<file path="config.mk">
export PLATFORM = ihp-sg13g2
export DESIGN_NAME = adder_pipe_nbit
export DESIGN_NICKNAME = d
export VERILOG_FILES = /design/src/rtl/adder_pipe_nbit.sv
export SDC_FILE = /design/constraint.sdc
export NUM_CORES = 1
export LEC_CHECK = 0
export ABC_AREA = 0
export BUFFER_PORTS_ARGS = -buffer_cell sg13g2_buf_2
export CORE_MARGIN = 25
export CORE_UTILIZATION = 45
export CTS_CLUSTER_SIZE = 6
export DETAILED_ROUTE_END_ITERATION = 10
export HOLD_SLACK_MARGIN = 0.06
export MAX_ROUTING_LAYER = Metal4
export PLACE_DENSITY = 0.66
export SYNTH_ARGS = -nofsm -noshare
export SYNTH_HDL_FRONTEND = slang
export SYNTH_SLANG_ARGS = --single-unit
</file>
<file path="constraint.sdc">
create_clock -name clk -period 1.6 [get_ports clk]
set_input_delay 0.08 -clock clk [delete_from_list [all_inputs] [get_ports clk]]
set_output_delay 0.08 -clock clk [all_outputs]
set_load 0.01 [all_outputs]
</file>
<file path="src/rtl/adder_pipe_nbit.sv">
// Pipelined WIDTH-bit adder/subtractor: each stage adds one CHUNK and registers its carry,
// with a valid/ready handshake and per-stage backpressure so bubbles collapse.
`timescale 1ns/1ps
module adder_pipe_nbit #(
    parameter int WIDTH  = 32,
    parameter int STAGES = 4
) (
    input  logic             clk,
    input  logic             rst_n,
    input  logic             in_valid,
    output logic             in_ready,
    input  logic [WIDTH-1:0] A,
    input  logic [WIDTH-1:0] B,
    input  logic             Cin,
    input  logic             SUB,
    output logic             out_valid,
    input  logic             out_ready,
    output logic [WIDTH:0]   S,
    output logic             OVF
);
    localparam int CHUNK = WIDTH / STAGES;
    localparam int LAST  = STAGES - 1;

    if (WIDTH < 2 || STAGES < 1 || (WIDTH % STAGES) != 0) begin : g_bad_params
        $error("adder_pipe_nbit: WIDTH=%0d must be >= 2 and a multiple of STAGES=%0d", WIDTH, STAGES);
    end

    logic [STAGES-1:0] valid_q;
    logic [STAGES-1:0] carry_q;
    logic [WIDTH-1:0]  a_q [STAGES];
    logic [WIDTH-1:0]  b_q [STAGES];
    logic [WIDTH-1:0]  s_q [STAGES];

    logic [STAGES-1:0] ready;
    logic [STAGES-1:0] v_src;
    logic [STAGES-1:0] c_src;
    logic [WIDTH-1:0]  a_src [STAGES];
    logic [WIDTH-1:0]  b_src [STAGES];
    logic [WIDTH-1:0]  s_src [STAGES];
    logic [WIDTH-1:0]  s_d   [STAGES];
    logic [CHUNK:0]    chunk_sum [STAGES];

    function automatic logic [STAGES-1:0] low_mask(input int n);
        logic [STAGES-1:0] m;
        m = '0;
        for (int i = 0; i < STAGES; i++) begin
            if (i < n) m[i] = 1'b1;
        end
        return m;
    endfunction

    // Stage k can load unless it and every stage after it are full while the sink stalls.
    // Written as a flat tail check rather than a ready chain to keep the logic acyclic.
    always_comb begin
        ready = '0;
        for (int k = 0; k < STAGES; k++) begin
            ready[k] = out_ready || ((valid_q | low_mask(k)) != '1);
        end
    end

    assign in_ready = ready[0];

    always_comb begin
        a_src[0] = A;
        b_src[0] = SUB ? ~B : B;
        s_src[0] = '0;
        c_src[0] = SUB ? ~Cin : Cin;
        v_src[0] = in_valid;
        for (int k = 1; k < STAGES; k++) begin
            a_src[k] = a_q[k-1];
            b_src[k] = b_q[k-1];
            s_src[k] = s_q[k-1];
            c_src[k] = carry_q[k-1];
            v_src[k] = valid_q[k-1];
        end
        for (int k = 0; k < STAGES; k++) begin
            chunk_sum[k] = {1'b0, a_src[k][k*CHUNK +: CHUNK]}
                         + {1'b0, b_src[k][k*CHUNK +: CHUNK]}
                         + (CHUNK+1)'(c_src[k]);
            s_d[k] = s_src[k];
            s_d[k][k*CHUNK +: CHUNK] = chunk_sum[k][CHUNK-1:0];
        end
    end

    always_ff @(posedge clk or negedge rst_n) begin
        if (!rst_n) begin
            valid_q <= '0;
            carry_q <= '0;
            for (int k = 0; k < STAGES; k++) begin
                a_q[k] <= '0;
                b_q[k] <= '0;
                s_q[k] <= '0;
            end
        end else begin
            for (int k = 0; k < STAGES; k++) begin
                if (ready[k]) begin
                    valid_q[k] <= v_src[k];
                    // Data only moves with a valid token, so bubbles leave the registers untouched.
                    if (v_src[k]) begin
                        a_q[k]     <= a_src[k];
                        b_q[k]     <= b_src[k];
                        s_q[k]     <= s_d[k];
                        carry_q[k] <= chunk_sum[k][CHUNK];
                    end
                end
            end
        end
    end

    assign out_valid = valid_q[LAST];
    assign S         = {carry_q[LAST], s_q[LAST]};
    // b_q already holds the effective (possibly inverted) operand.
    assign OVF       = (a_q[LAST][WIDTH-1] == b_q[LAST][WIDTH-1])
                    && (s_q[LAST][WIDTH-1] != a_q[LAST][WIDTH-1]);

endmodule
</file>
[Yosys cells after proc, flatten, opt, wreduce, memory -nomap -nowiden]
Cells that the tools add are included.
Widths: inputs -> output; s select.
Word-level totals
  memories: 0
  register bits: 344
  input bits: 70
  memory bits (writable): 0
  latch bits: 0
  output and inout port bits: 36
  memory bits (read-only): 0
Operators by class
  $add $sub $neg: 8
  multipliers: 0
  divide/modulo/power cells: 0
  bitwise operators: 3
  reduce and logical (&&, ||, !) cells: 9
  muxes and demuxes: 2
  shift-type cells: 0
  equality and inequality tests: 5
  order comparisons: 0
Operator list (count)
  $add 8x8->9: 4
  $add 9x1->9: 4
  $mux 32: 1
  $not 32->32: 1
  $reduce_and 2->1: 4
  $logic_or 1x1->1: 4
  $ne 4x4->1 const B: 1
  $ne 3x3->1 const B: 1
  $ne 2x2->1 const B: 1
  $not 1->1: 2
  $eq 1x1->1: 1
  $logic_and 1x1->1: 1
  $mux 1: 1
  $ne 1x1->1: 1

[Logic depth before layout (Yosys ltp)]
Gate-level depths: netlist of the first run.
  word-level depth: 4
  mapped depth: 9

[Least setup slack after synthesis of the first run]
OpenSTA, ideal clock, no wires.
  path type: register to register
  start: reg a_q[81] (netlist bit)
  end: reg s_q (netlist bit s_d[22])
  buffers on the path: 1
  required time: 1.474 ns
  cell stages (with the launch flop): 9
  setup slack: 0.422 ns
  library setup time: 0.126 ns
  arrival: 1.052 ns
  cell sequence: dfrbpq_1 or2_1 buf_2 a21oi_1 nor3_1 a21oi_1 a221oi_1 xnor2_1 o21ai_1
Between the ends
  word-level cells in the longest chain between the ends: 2
Ends and longest elaborated chain
  start: declaration: line 30  | logic [WIDTH-1:0] a_q [STAGES];
  start signal: indexed assignment: line 100  | a_q[k] <= a_src[k];
  $add 8x8->9: line 78  | + {1'b0, b_src[k][k*CHUNK +: CHUNK]}
  $add 9x1->9: line 79  | + (CHUNK+1)'(c_src[k]);
  end signal: indexed assignment: line 102  | s_q[k] <= s_d[k];
  end: declaration: line 32  | logic [WIDTH-1:0] s_q [STAGES];
No other way between the ends.
A chain may end at the register's enable or synchronous reset.

[Final worst setup path of the first run]
  start: in B[3]
  end: reg carry_q[0]
Between the ends
  word-level cells in the longest chain between the ends: 4
Ends and longest elaborated chain
  start: declaration: line 13  | input logic [WIDTH-1:0] B,
  $not 32->32: line 65  | b_src[0] = SUB ? ~B : B;
  $mux 32 (*): line 65
  $add 8x8->9 (*): line 78
  $add 9x1->9 (*): line 79
  end signal: indexed assignment: line 103  | carry_q[k] <= chunk_sum[k][CHUNK];
  end: declaration: line 29  | logic [STAGES-1:0] carry_q;
Every way passes the cells marked *; elsewhere a longest branch is shown, timed or not.

==> impl_metrics.env, run 1 <==
export IMPL_status="finished, violations left"
export IMPL_violations="max-fanout violations"
export IMPL_crit_path_max_fanout=8
export IMPL_synth_comb_area_leader="multiplexers"
export IMPL_path_cells="dlygate4sd3_1 -> buf_2 -> inv_1 -> o21ai_1 -> a221oi_1 -> buf_2 -> o21ai_1 -> a21o_1 -> a221oi_1 -> dlygate4sd3_1 -> nand2b_1"
export IMPL_dp_hpwl_mm=20.7
export IMPL_hold_path_class="input pin to flip-flop"
export IMPL_wl_metal2_mm=14.6
export IMPL_crit_buf_inv=5
export IMPL_crit_path_end_kind="flip-flop"
export IMPL_io_buffers=105
export IMPL_powerDensity_mw_per_mm2=834
export IMPL_synth_area_leaders="dfrbpq_1 56%, mux2_1 13%, xnor2_1 5.5%"
export IMPL_irDropWorstVdd_uv=11200
export IMPL_cts_tree="built"
export IMPL_viasPerCell=5.81
export IMPL_criticalPathCategory="input pin to flip-flop"
export IMPL_dr_pass1_iters=4
export IMPL_cts_buffer_depth=3
export IMPL_dr_wl_metal4_um=267
export IMPL_yosysWarnings=1
export IMPL_vias=6119
export IMPL_leakage_nw=1110
export IMPL_wl_metal3_mm=11.9
export IMPL_relSlewSlack=0.837
export IMPL_yosysMostFrequentCell="dfrbpq_1"
export IMPL_ys_types=36
export IMPL_synthTopCellsByCount="186 x dfrbpq_1, 120 x mux2_1, 85 x nand2_1"
export IMPL_crit_arrival_ns=1.82
export IMPL_multi_input_area_mm2=0.00650
export IMPL_yosysTopAreaCellShare=0.561
export IMPL_ys_seq_elements=186
export IMPL_dpl_instance_area_mm2=0.0173
export IMPL_netlist_area_mm2=0.0162
export IMPL_synth_compound_area_frac=0.0825
export IMPL_rows=49
export IMPL_final_hold_viol_count=0
export IMPL_synth_ff_type="dfrbpq_1"
export IMPL_track_usage=0.0858
export IMPL_wire_per_inst_um=25.4
export IMPL_tns_ns=0
export IMPL_synth_xor_area_share=0.0778
export IMPL_ys_seq_area_frac=0.561
export IMPL_synthCells=794
export IMPL_slew_violations=0
export IMPL_drcViolationCount=0
export IMPL_nets=1120
export IMPL_ant_nets=0
export IMPL_slowest_delay_ns=0.40
export IMPL_drt_initial_drc_count=244
export IMPL_drv_fanout=1
export IMPL_tap_cells=0
export IMPL_clockRootBuffer="buf_8"
export IMPL_syn_to_final_growth_pct=22.2
export IMPL_setup_viol=0
export IMPL_yosys_mux_area_fraction=0.134
export IMPL_core_mm2=0.0350
export IMPL_synth_area_per_cell_um2=20.4
export IMPL_min_period_ns=1.56
export IMPL_cts_made_buffers=49
export IMPL_finClkSkew_ns=0.00487
export IMPL_nFillCells=1787
export IMPL_overflow=0
export IMPL_gp_congestion=0.620
export IMPL_dieArea_mm2=0.0576
export IMPL_cap_violations=0
export IMPL_ff_latch_area_mm2=0.00911
export IMPL_crit_family="buffers and inverters"
export IMPL_worstPathRequired_ns=1.86
export IMPL_grt_max_degree=17
export IMPL_die_h_um=240
export IMPL_post_place_ws_ns=0.200
export IMPL_antenna_found_initial=0
export IMPL_fmax_ghz=0.640
export IMPL_drive_gt1_frac=0.172
export IMPL_slowest_stage="dlygate4sd3_1"
export IMPL_initial_core_util=0.463
export IMPL_die_w_um=240
export IMPL_stdcell_area_mm2=0.0198
export IMPL_synth_simple_area_share=0.106
export IMPL_drt_total_wl_mm=26.8
export IMPL_grt_pass1_vias=6484
export IMPL_grt_pass1_wl_mm=42.1
export IMPL_min_period_over_period=0.976
export IMPL_synth_fp_nets=864
export IMPL_worst_pin_slew_ns=0.410
export IMPL_ios=106
export IMPL_cts_clk_slew_worst_paths_ns=0.03
export IMPL_antenna_cells=0
export IMPL_clock_latency_ns=0.38
export IMPL_start_kind="input pin"
export IMPL_clkSinkCount=186
export IMPL_h_tree_depth=5
export IMPL_yosys_area_top_type="dfrbpq_1"
export IMPL_fin_ws_ns=0.0383
[kinds of logic after synthesis]
| family | after synthesis |
|---|---|
| simple gates | 201 |
| flops | 186 |
| compound gates | 135 |
| mux | 120 |
| xor+xnor | 87 |
| buf+inv | 65 |
[final cells by class]
class                   instances  area share
clock buffers                  49      0.0759
repair buffers                252       0.130
multi-input cells             543       0.328
inverters                      18     0.00503
flip-flops and latches        186       0.460
clock inverters                 6     0.00165
[per-stage QoR]
step                utilization  hold slack [ns]  cells  power, mW
finish                    0.566           0.0912   1054       16.5
global route              0.566           0.0802   1054       17.3
CTS                       0.566           0.0704   1052       16.7
detailed placement        0.495            0.269    940       12.2
global placement          0.495            0.263    940       12.1
floorplan                     -            0.177    794       11.1
[cells in the final DEF, fill, tap and decap left out, types with 2 or more instances in the layout]
cell	instances
mux2_1	120
dlygate4sd3_1	57
inv_1	23
xor2_1	26
nand2b_1	13
nand2_1	84
nand2_2	2
dfrbpq_1	186
or2_1	14
a221oi_1	11
or4_1	3
nand3b_1	2
a22oi_1	5
xnor2_1	61
buf_1	71
and2_1	13
buf_4	2
nor3_1	11
nor2_1	22
buf_2	122
or3_1	5
a21oi_1	29
a21o_1	11
o21ai_1	78
nand3_1	17
nor2b_1	5
nor4_1	3
buf_8	33
and4_1	2
buf_16	16
[routing by layer]
metal,track usage,share of wire,up-vias
Metal5,-,0,-
Metal4,0,0.010,0
Metal3,0.0996,0.44,55
Metal2,0.154,0.55,2670
Metal1,-,-,3394
[path summary, 6_finish.rpt]
kind	from	to	slack, ns	depth (start not counted)
max	B[3]	carry_q[0]	0.04	11
min	Cin	s_d[65]	0.09	5
max reg2reg	valid_q[2]	carry_q[0]	0.07	8
min reg2reg	s_d[69]	s_d[69]	0.28	2
max in group asynchronous	rst_n	s_d[4]	0.69	5
min in group asynchronous	rst_n	S[9]	0.43	3
[state kept, by name, indices dropped and copies added, names as in the netlist]
register  count
s_d          48
carry_q       4
valid_q       4
b_q          49
S            32
a_q          49
[power by group]
part | internal, mW | switching [mW]
registers | 8.36 | 0.662
logic | 1.77 | 1.38
clock network | 2.98 | 1.39
[worst reg2reg max path, delay by kind of cell, from the launching register on]
kind                   cells  stage delay (ns)
AOI/OAI and AO/OA          1             0.06
and+or+nand+nor            5             0.62
buffers and inverters      2             0.54
DFF                        1             0.20
[repair_timing]
action	in CTS	in global routing
hold buffers	57	0
setup buffers	0	2
hold endpoints to repair	62	0
endpoints found under the setup margin	0	1
gates resized for setup	0	1
(Power assumes the default switching activity.)
==> run 2: changes to the inputs <==
--- a/config.mk
+++ b/config.mk
@@ -5,7 +5,7 @@
 export SDC_FILE = /design/constraint.sdc
 export NUM_CORES = 1
 export LEC_CHECK = 0
-export ABC_AREA = 0
+export ABC_AREA = 1
 export BUFFER_PORTS_ARGS = -buffer_cell sg13g2_buf_2
 export CORE_MARGIN = 25
 export CORE_UTILIZATION = 45
==> run 2 against run 1 <==
Effect of this change:
- the flow finishes with violations (max-fanout violations, negative setup slack)
- hold slack worse by 0.0059 ns
- combinational power rose by 8.6%
- register-to-register slack better by 0.09 ns
- total power rose by 2.3%
- synthesized area down 7.1%
- sequential power increased by 0.9%
- sequential share of layout area up 1.7 points
- count of clock-buffer cells in the layout unchanged
- final area is 3.5% lower
- final cell count rose by 0.19%
- critical endpoint is now s_d[65]
==> impl_metrics.env, run 2 <==
export IMPL_metal3_usage=0.103
export IMPL_use_metal4=0
export IMPL_ys_types=21
export IMPL_final_common_cell="dfrbpq_1"
export IMPL_nets=1122
export IMPL_post_place_ws_ns=0.124
export IMPL_cts_clk_slew_worst_paths_ns=0.03
export IMPL_criticalPathCategory="input pin to flip-flop"
export IMPL_grt_pass1_wl_mm=39.4
export IMPL_utilization=0.578
export IMPL_grt_busiest_layer="Metal2"
export IMPL_finalPower_mw=16.9
export IMPL_rows=48
export IMPL_core_mm2=0.0331
export IMPL_ys_seq_elements=186
export IMPL_mostFrequentLayoutCells="185 x dfrbpq_1, 125 x nand2_1, 121 x buf_2"
export IMPL_vias=5692
export IMPL_cts_tree="built"
export IMPL_leakage_nw=1020
export IMPL_crit_path_max_fanout=2
export IMPL_track_usage=0.0864
export IMPL_slowest_stage="dlygate4sd3_1"
export IMPL_die_h_um=233
export IMPL_h_tree_depth=5
export IMPL_dr_pass1_iters=4
export IMPL_min_period_over_period=1.02
export IMPL_initial_core_util=0.455
export IMPL_drive_gt1_frac=0.195
export IMPL_synthCells=766
export IMPL_clock_latency_ns=0.37
export IMPL_path_cells="dlygate4sd3_1 -> buf_2 -> xor2_1 -> a21oi_2 -> buf_1 -> buf_1 -> buf_1 -> buf_1 -> buf_1 -> buf_1 -> buf_1 -> buf_1 -> buf_1 -> buf_1 -> buf_1 -> buf_1 -> buf_1 -> o21ai_1 -> a21oi_1 -> a21o_1"
export IMPL_yosysWarnings=1
export IMPL_irDropWorstVdd_uv=11000
export IMPL_grt_pass1_vias=6131
export IMPL_wire_per_inst_um=23.8
export IMPL_yosys_area_top_type="dfrbpq_1"
export IMPL_antenna_cells=0
export IMPL_dp_hpwl_mm=18.6
export IMPL_ios=106
export IMPL_violations="max-fanout violations, negative setup slack"
export IMPL_fin_ws_ns=-0.0337
export IMPL_status="finished, violations left"
export IMPL_yosysMostFrequentCell="dfrbpq_1"
export IMPL_finClkSkew_ns=0.00451
export IMPL_rsz0062_at_grt="yes"
export IMPL_cts_buffer_depth=3
export IMPL_cap_violations=0
export IMPL_yosysTopAreaCellShare=0.604
export IMPL_synth_area_leaders="dfrbpq_1 60%, mux2_1 8.4%, nand2_1 6.1%"
export IMPL_synth_ff_type="dfrbpq_1"
export IMPL_crit_buf_inv=15
export IMPL_worstPathRequired_ns=1.86
export IMPL_fmax_ghz=0.612
export IMPL_clkSinkCount=186
export IMPL_cts_made_buffers=49
export IMPL_min_period_ns=1.63
export IMPL_io_buffers=105
export IMPL_drv_fanout=1
export IMPL_overflow=0
export IMPL_synthTopCellsByCount="186 x dfrbpq_1, 126 x nand2_1, 70 x mux2_1"
export IMPL_gp_congestion=0.620
export IMPL_start_kind="input pin"
export IMPL_grt_max_degree=17
export IMPL_relSlewSlack=0.860
export IMPL_drt_total_wl_mm=25.1
export IMPL_crit_top_cell="buf_1"
export IMPL_hold_path_class="input pin to flip-flop"
export IMPL_crit_family="buffers and inverters"
export IMPL_clockRootBuffer="buf_8"
export IMPL_final_hold_viol_count=0
export IMPL_metal2_usage=0.152
export IMPL_ant_nets=0
export IMPL_syn_to_final_growth_pct=27.0
export IMPL_antenna_found_initial=0
export IMPL_synth_fp_nets=836
export IMPL_dieArea_mm2=0.0543
export IMPL_viasPerCell=5.39
export IMPL_die_w_um=233
export IMPL_worst_pin_slew_ns=0.351
export IMPL_crit_arrival_ns=1.89
export IMPL_netlist_area_mm2=0.0151
export IMPL_drt_initial_drc_count=213
export IMPL_powerDensity_mw_per_mm2=883
export IMPL_ys_seq_area_frac=0.604
export IMPL_drcViolationCount=0
export IMPL_synth_area_per_cell_um2=19.7
export IMPL_slew_violations=0
export IMPL_setup_viol=1
export IMPL_tap_cells=0
export IMPL_slowest_delay_ns=0.35
export IMPL_crit_path_end_kind="flip-flop"
## run 2: logic make-up after synthesis
logic type	share of synthesized area
multiplexers	0.0843
XOR/XNOR	0.0867
buffers and inverters	0.0362
flip-flops	0.604
AND/OR/NAND/NOR	0.116
AO/OA/AOI/OAI	0.0725
## run 2: cell type report
class	count	area, um2
Fill cell	1699	14000
Inverter	41	223
Timing Repair Buffer	271	2840
Clock inverter	6	32.7
Multi-Input combinational cell	503	5420
Sequential cell	186	9110
Clock buffer	49	1500
## run 2: power by group
group	switching, mW	internal, mW	total [mW]
clock	1.42	2.98	4.39
combinational	1.65	1.76	3.41
sequential	0.601	8.50	9.10
total	3.66	13.2	16.9
## run 2: routing by layer
metal   wire length (um)  part of all wire
Metal2             13900              0.55
Metal3             11100              0.44
Metal4               101            0.0040
Metal5                 0                 0
## run 2: path summary, 6_finish.rpt
path	start	slack [ns]	depth (start not counted)	endpoint
min in group asynchronous	rst_n	0.31	2	S[5]
hold reg to reg	a_q[125]	0.28	2	a_q[93]
setup reg to reg	b_q[80]	0.16	18	carry_q[2]
setup / recovery	Cin	-0.03	20	s_d[65]
hold / removal	A[0]	0.09	6	s_d[64]
max in group asynchronous	rst_n	0.74	5	b_q[114]
## run 2: what timing repair did
item,in CTS,in global routing
hold buffers,63,0
setup buffers,0,16
hold endpoints to repair,60,0
gates resized for setup,0,4
endpoints found under the setup margin,0,17
## run 2: tightest hold or removal path, cell delays in order
cell     delay [ns]
buf_2          0.05
inv_1          0.05
nor2_2         0.08
nor2b_1        0.05
xnor2_1        0.07
a21oi_1        0.05
## run 2: through the flow
step                      area [um2]  std cells  hold WS (ns)  TNS [ns]
final                          19100       1056        0.0853   -0.0337
after global routing           19100       1056        0.0853    -0.123
after global placement         16500        923         0.258         0
after floorplan                15100        766         0.177         0
after CTS                      19000       1041        0.0684         0
after detailed placement       16500        923         0.263         0
==> run 3: changes to the inputs <==
--- a/config.mk
+++ b/config.mk
@@ -14,6 +14,7 @@
 export HOLD_SLACK_MARGIN = 0.06
 export MAX_ROUTING_LAYER = Metal4
 export PLACE_DENSITY = 0.66
+export REMOVE_ABC_BUFFERS = 1
 export SYNTH_ARGS = -nofsm -noshare
 export SYNTH_HDL_FRONTEND = slang
 export SYNTH_SLANG_ARGS = --single-unit
==> run 3 against run 2 <==
Effect of this change:
- the flow finishes with violations (max-fanout violations)
- fmax grew 15%
- clock skew decreased by 0.00082 ns
- total power shrank 0.55%
- final area down 0.55%
- first-iteration DRC count down 3.3%
- non-clock buffer count shrank 13
- count of clock-buffer cells in the layout unchanged
- critical path type is now flip-flop to flip-flop
- critical endpoint is now carry_q[2]
- highest routed layer unchanged
==> impl_metrics.env, run 3 (same netlist as run 2, synthesis figures left out) <==
export IMPL_overflow=0
export IMPL_ios=106
export IMPL_dr_wl_metal4_um=118
export IMPL_min_from="A[1]"
export IMPL_track_usage=0.0849
export IMPL_final_common_cell="dfrbpq_1"
export IMPL_grt_max_degree=17
export IMPL_utilization=0.575
export IMPL_worstPathRequired_ns=1.85
export IMPL_setup_viol=0
export IMPL_crit_top_cell="nand2_1"
export IMPL_tns_ns=0
export IMPL_start_kind="flip-flop"
export IMPL_post_place_ws_ns=0.112
export IMPL_core_mm2=0.0331
export IMPL_grt_pass1_vias=6098
export IMPL_hold_path_class="input pin to flip-flop"
export IMPL_clock_latency_ns=0.37
export IMPL_die_h_um=233
export IMPL_regToRegStartpoint="b_q[80]"
export IMPL_antenna_found_initial=0
export IMPL_clkSinkCount=186
export IMPL_crit_path_max_fanout=3
export IMPL_slew_violations=0
export IMPL_multi_input_area_mm2=0.00543
export IMPL_fmax_ghz=0.703
export IMPL_cts_buffer_depth=3
export IMPL_drt_initial_drc_count=206
export IMPL_drive_gt1_frac=0.199
export IMPL_powerDensity_mw_per_mm2=883
export IMPL_rows=48
export IMPL_startpoint="b_q[80]"
export IMPL_status="finished, violations left"
export IMPL_die_w_um=233
export IMPL_crit_family="simple AND/OR/NAND/NOR gates"
export IMPL_final_hold_viol_count=0
export IMPL_cts_made_buffers=49
export IMPL_min_period_ns=1.42
export IMPL_initial_core_util=0.455
export IMPL_ant_nets=0
export IMPL_violations="max-fanout violations"
export IMPL_slowest_stage="dfrbpq_2"
export IMPL_path_cells="xor2_1 -> nand2_1 -> nand2_2 -> nand2_1 -> nand2_2 -> nand2_1 -> nand2_2 -> nand2_1 -> nand2_2 -> nand2_1 -> nand2_1 -> nand2_1 -> nand2_2 -> nand2_2 -> a21o_1 -> nand2_1 -> nand2_1 -> nand2_1"
export IMPL_finalPower_mw=16.8
export IMPL_crit_arrival_ns=1.68
export IMPL_cts_clk_slew_worst_paths_ns=0.03
export IMPL_wl_metal2_mm=13.5
export IMPL_hold_path_depth=5
export IMPL_leakage_nw=1030
export IMPL_finClkSkew_ns=0.00369
export IMPL_rsz0062_at_grt="no"
export IMPL_grt_pass1_wl_mm=39.0
export IMPL_r2r_cells=18
export IMPL_criticalPathCategory="flip-flop to flip-flop"
export IMPL_cap_violations=0
export IMPL_crit_buf_inv=0
export IMPL_crit_path_end_kind="flip-flop"
export IMPL_ff_latch_area_mm2=0.00912
export IMPL_dieArea_mm2=0.0543
export IMPL_nets=1109
export IMPL_drt_total_wl_mm=24.5
export IMPL_worst_pin_slew_ns=0.268
export IMPL_tap_cells=0
export IMPL_slowest_delay_ns=0.20
export IMPL_irDropWorstVdd_uv=10900
export IMPL_drcViolationCount=0
export IMPL_whs_ns=0.0819
export IMPL_dr_pass1_iters=4
export IMPL_critical_path_depth=18
export IMPL_wire_per_inst_um=23.5
export IMPL_io_buffers=105
export IMPL_cts_tree="built"
export IMPL_clockRootBuffer="buf_8"
export IMPL_vias=5578
export IMPL_min_period_over_period=0.889
export IMPL_dp_hpwl_mm=18.6
export IMPL_h_tree_depth=5
export IMPL_nFillCells=1690
export IMPL_syn_to_final_growth_pct=26.3
export IMPL_antenna_cells=0
export IMPL_mostFrequentLayoutCells="184 x dfrbpq_1, 123 x nand2_1, 116 x buf_2"
export IMPL_fin_ws_ns=0.177
export IMPL_relSlewSlack=0.893
export IMPL_wl_metal3_mm=10.9
export IMPL_hold_end="s_d[66]"
export IMPL_drv_fanout=1
export IMPL_gp_congestion=0.640
export IMPL_r2r_end="carry_q[2]"
export IMPL_reg2reg_slack_ns=0.18
export IMPL_viasPerCell=5.35
-- run 3: layer usage --
layer   vias to the layer above  track usage  share of wire
Metal1                     3191            -              -
Metal2                     2379        0.150           0.55
Metal3                        8        0.101           0.45
Metal4                        0            0         0.0048
Metal5                        -            -              0
-- run 3: where the power goes --
group	switching (mW)	internal [mW]
Combinational	1.60	1.73
Sequential	0.598	8.50
Clock	1.40	2.98
Total	3.60	13.2
-- run 3: area by class of cell --
class	count	share of cell area
multi-input combinational	503	0.285
clock inverter	6	0.00172
clock buffer	49	0.0790
inverter	41	0.0117
sequential	186	0.479
timing repair buffer	258	0.143
-- run 3: worst min-delay path, delay by kind of cell --
family | cells | cell delay, ns
compound gates | 2 | 0.13
simple gates | 1 | 0.04
buf+inv | 1 | 0.07
xor+xnor | 1 | 0.09
-- run 3: worst max-delay path by stage --
stage,to
global placement,carry_q[0]
global route,carry_q[1]
finish,carry_q[2]
CTS,carry_q[2]
detailed placement,carry_q[0]
floorplan,s_d[65]
-- run 3: through the flow --
step / std cells / area [um2]
after global routing: 1043 / 19000
final: 1043 / 19000
after detailed placement: 928 / 16500
after CTS: 1042 / 19000
after floorplan: 730 / 14800
after global placement: 928 / 16500
-- run 3: what timing repair did --
| action | in CTS | in global routing |
|---|---|---|
| setup endpoints to repair | 0 | 6 |
| gates resized for setup | 0 | 6 |
| hold buffers | 59 | 0 |
| hold endpoints to repair | 62 | 0 |
| setup buffers | 0 | 1 |
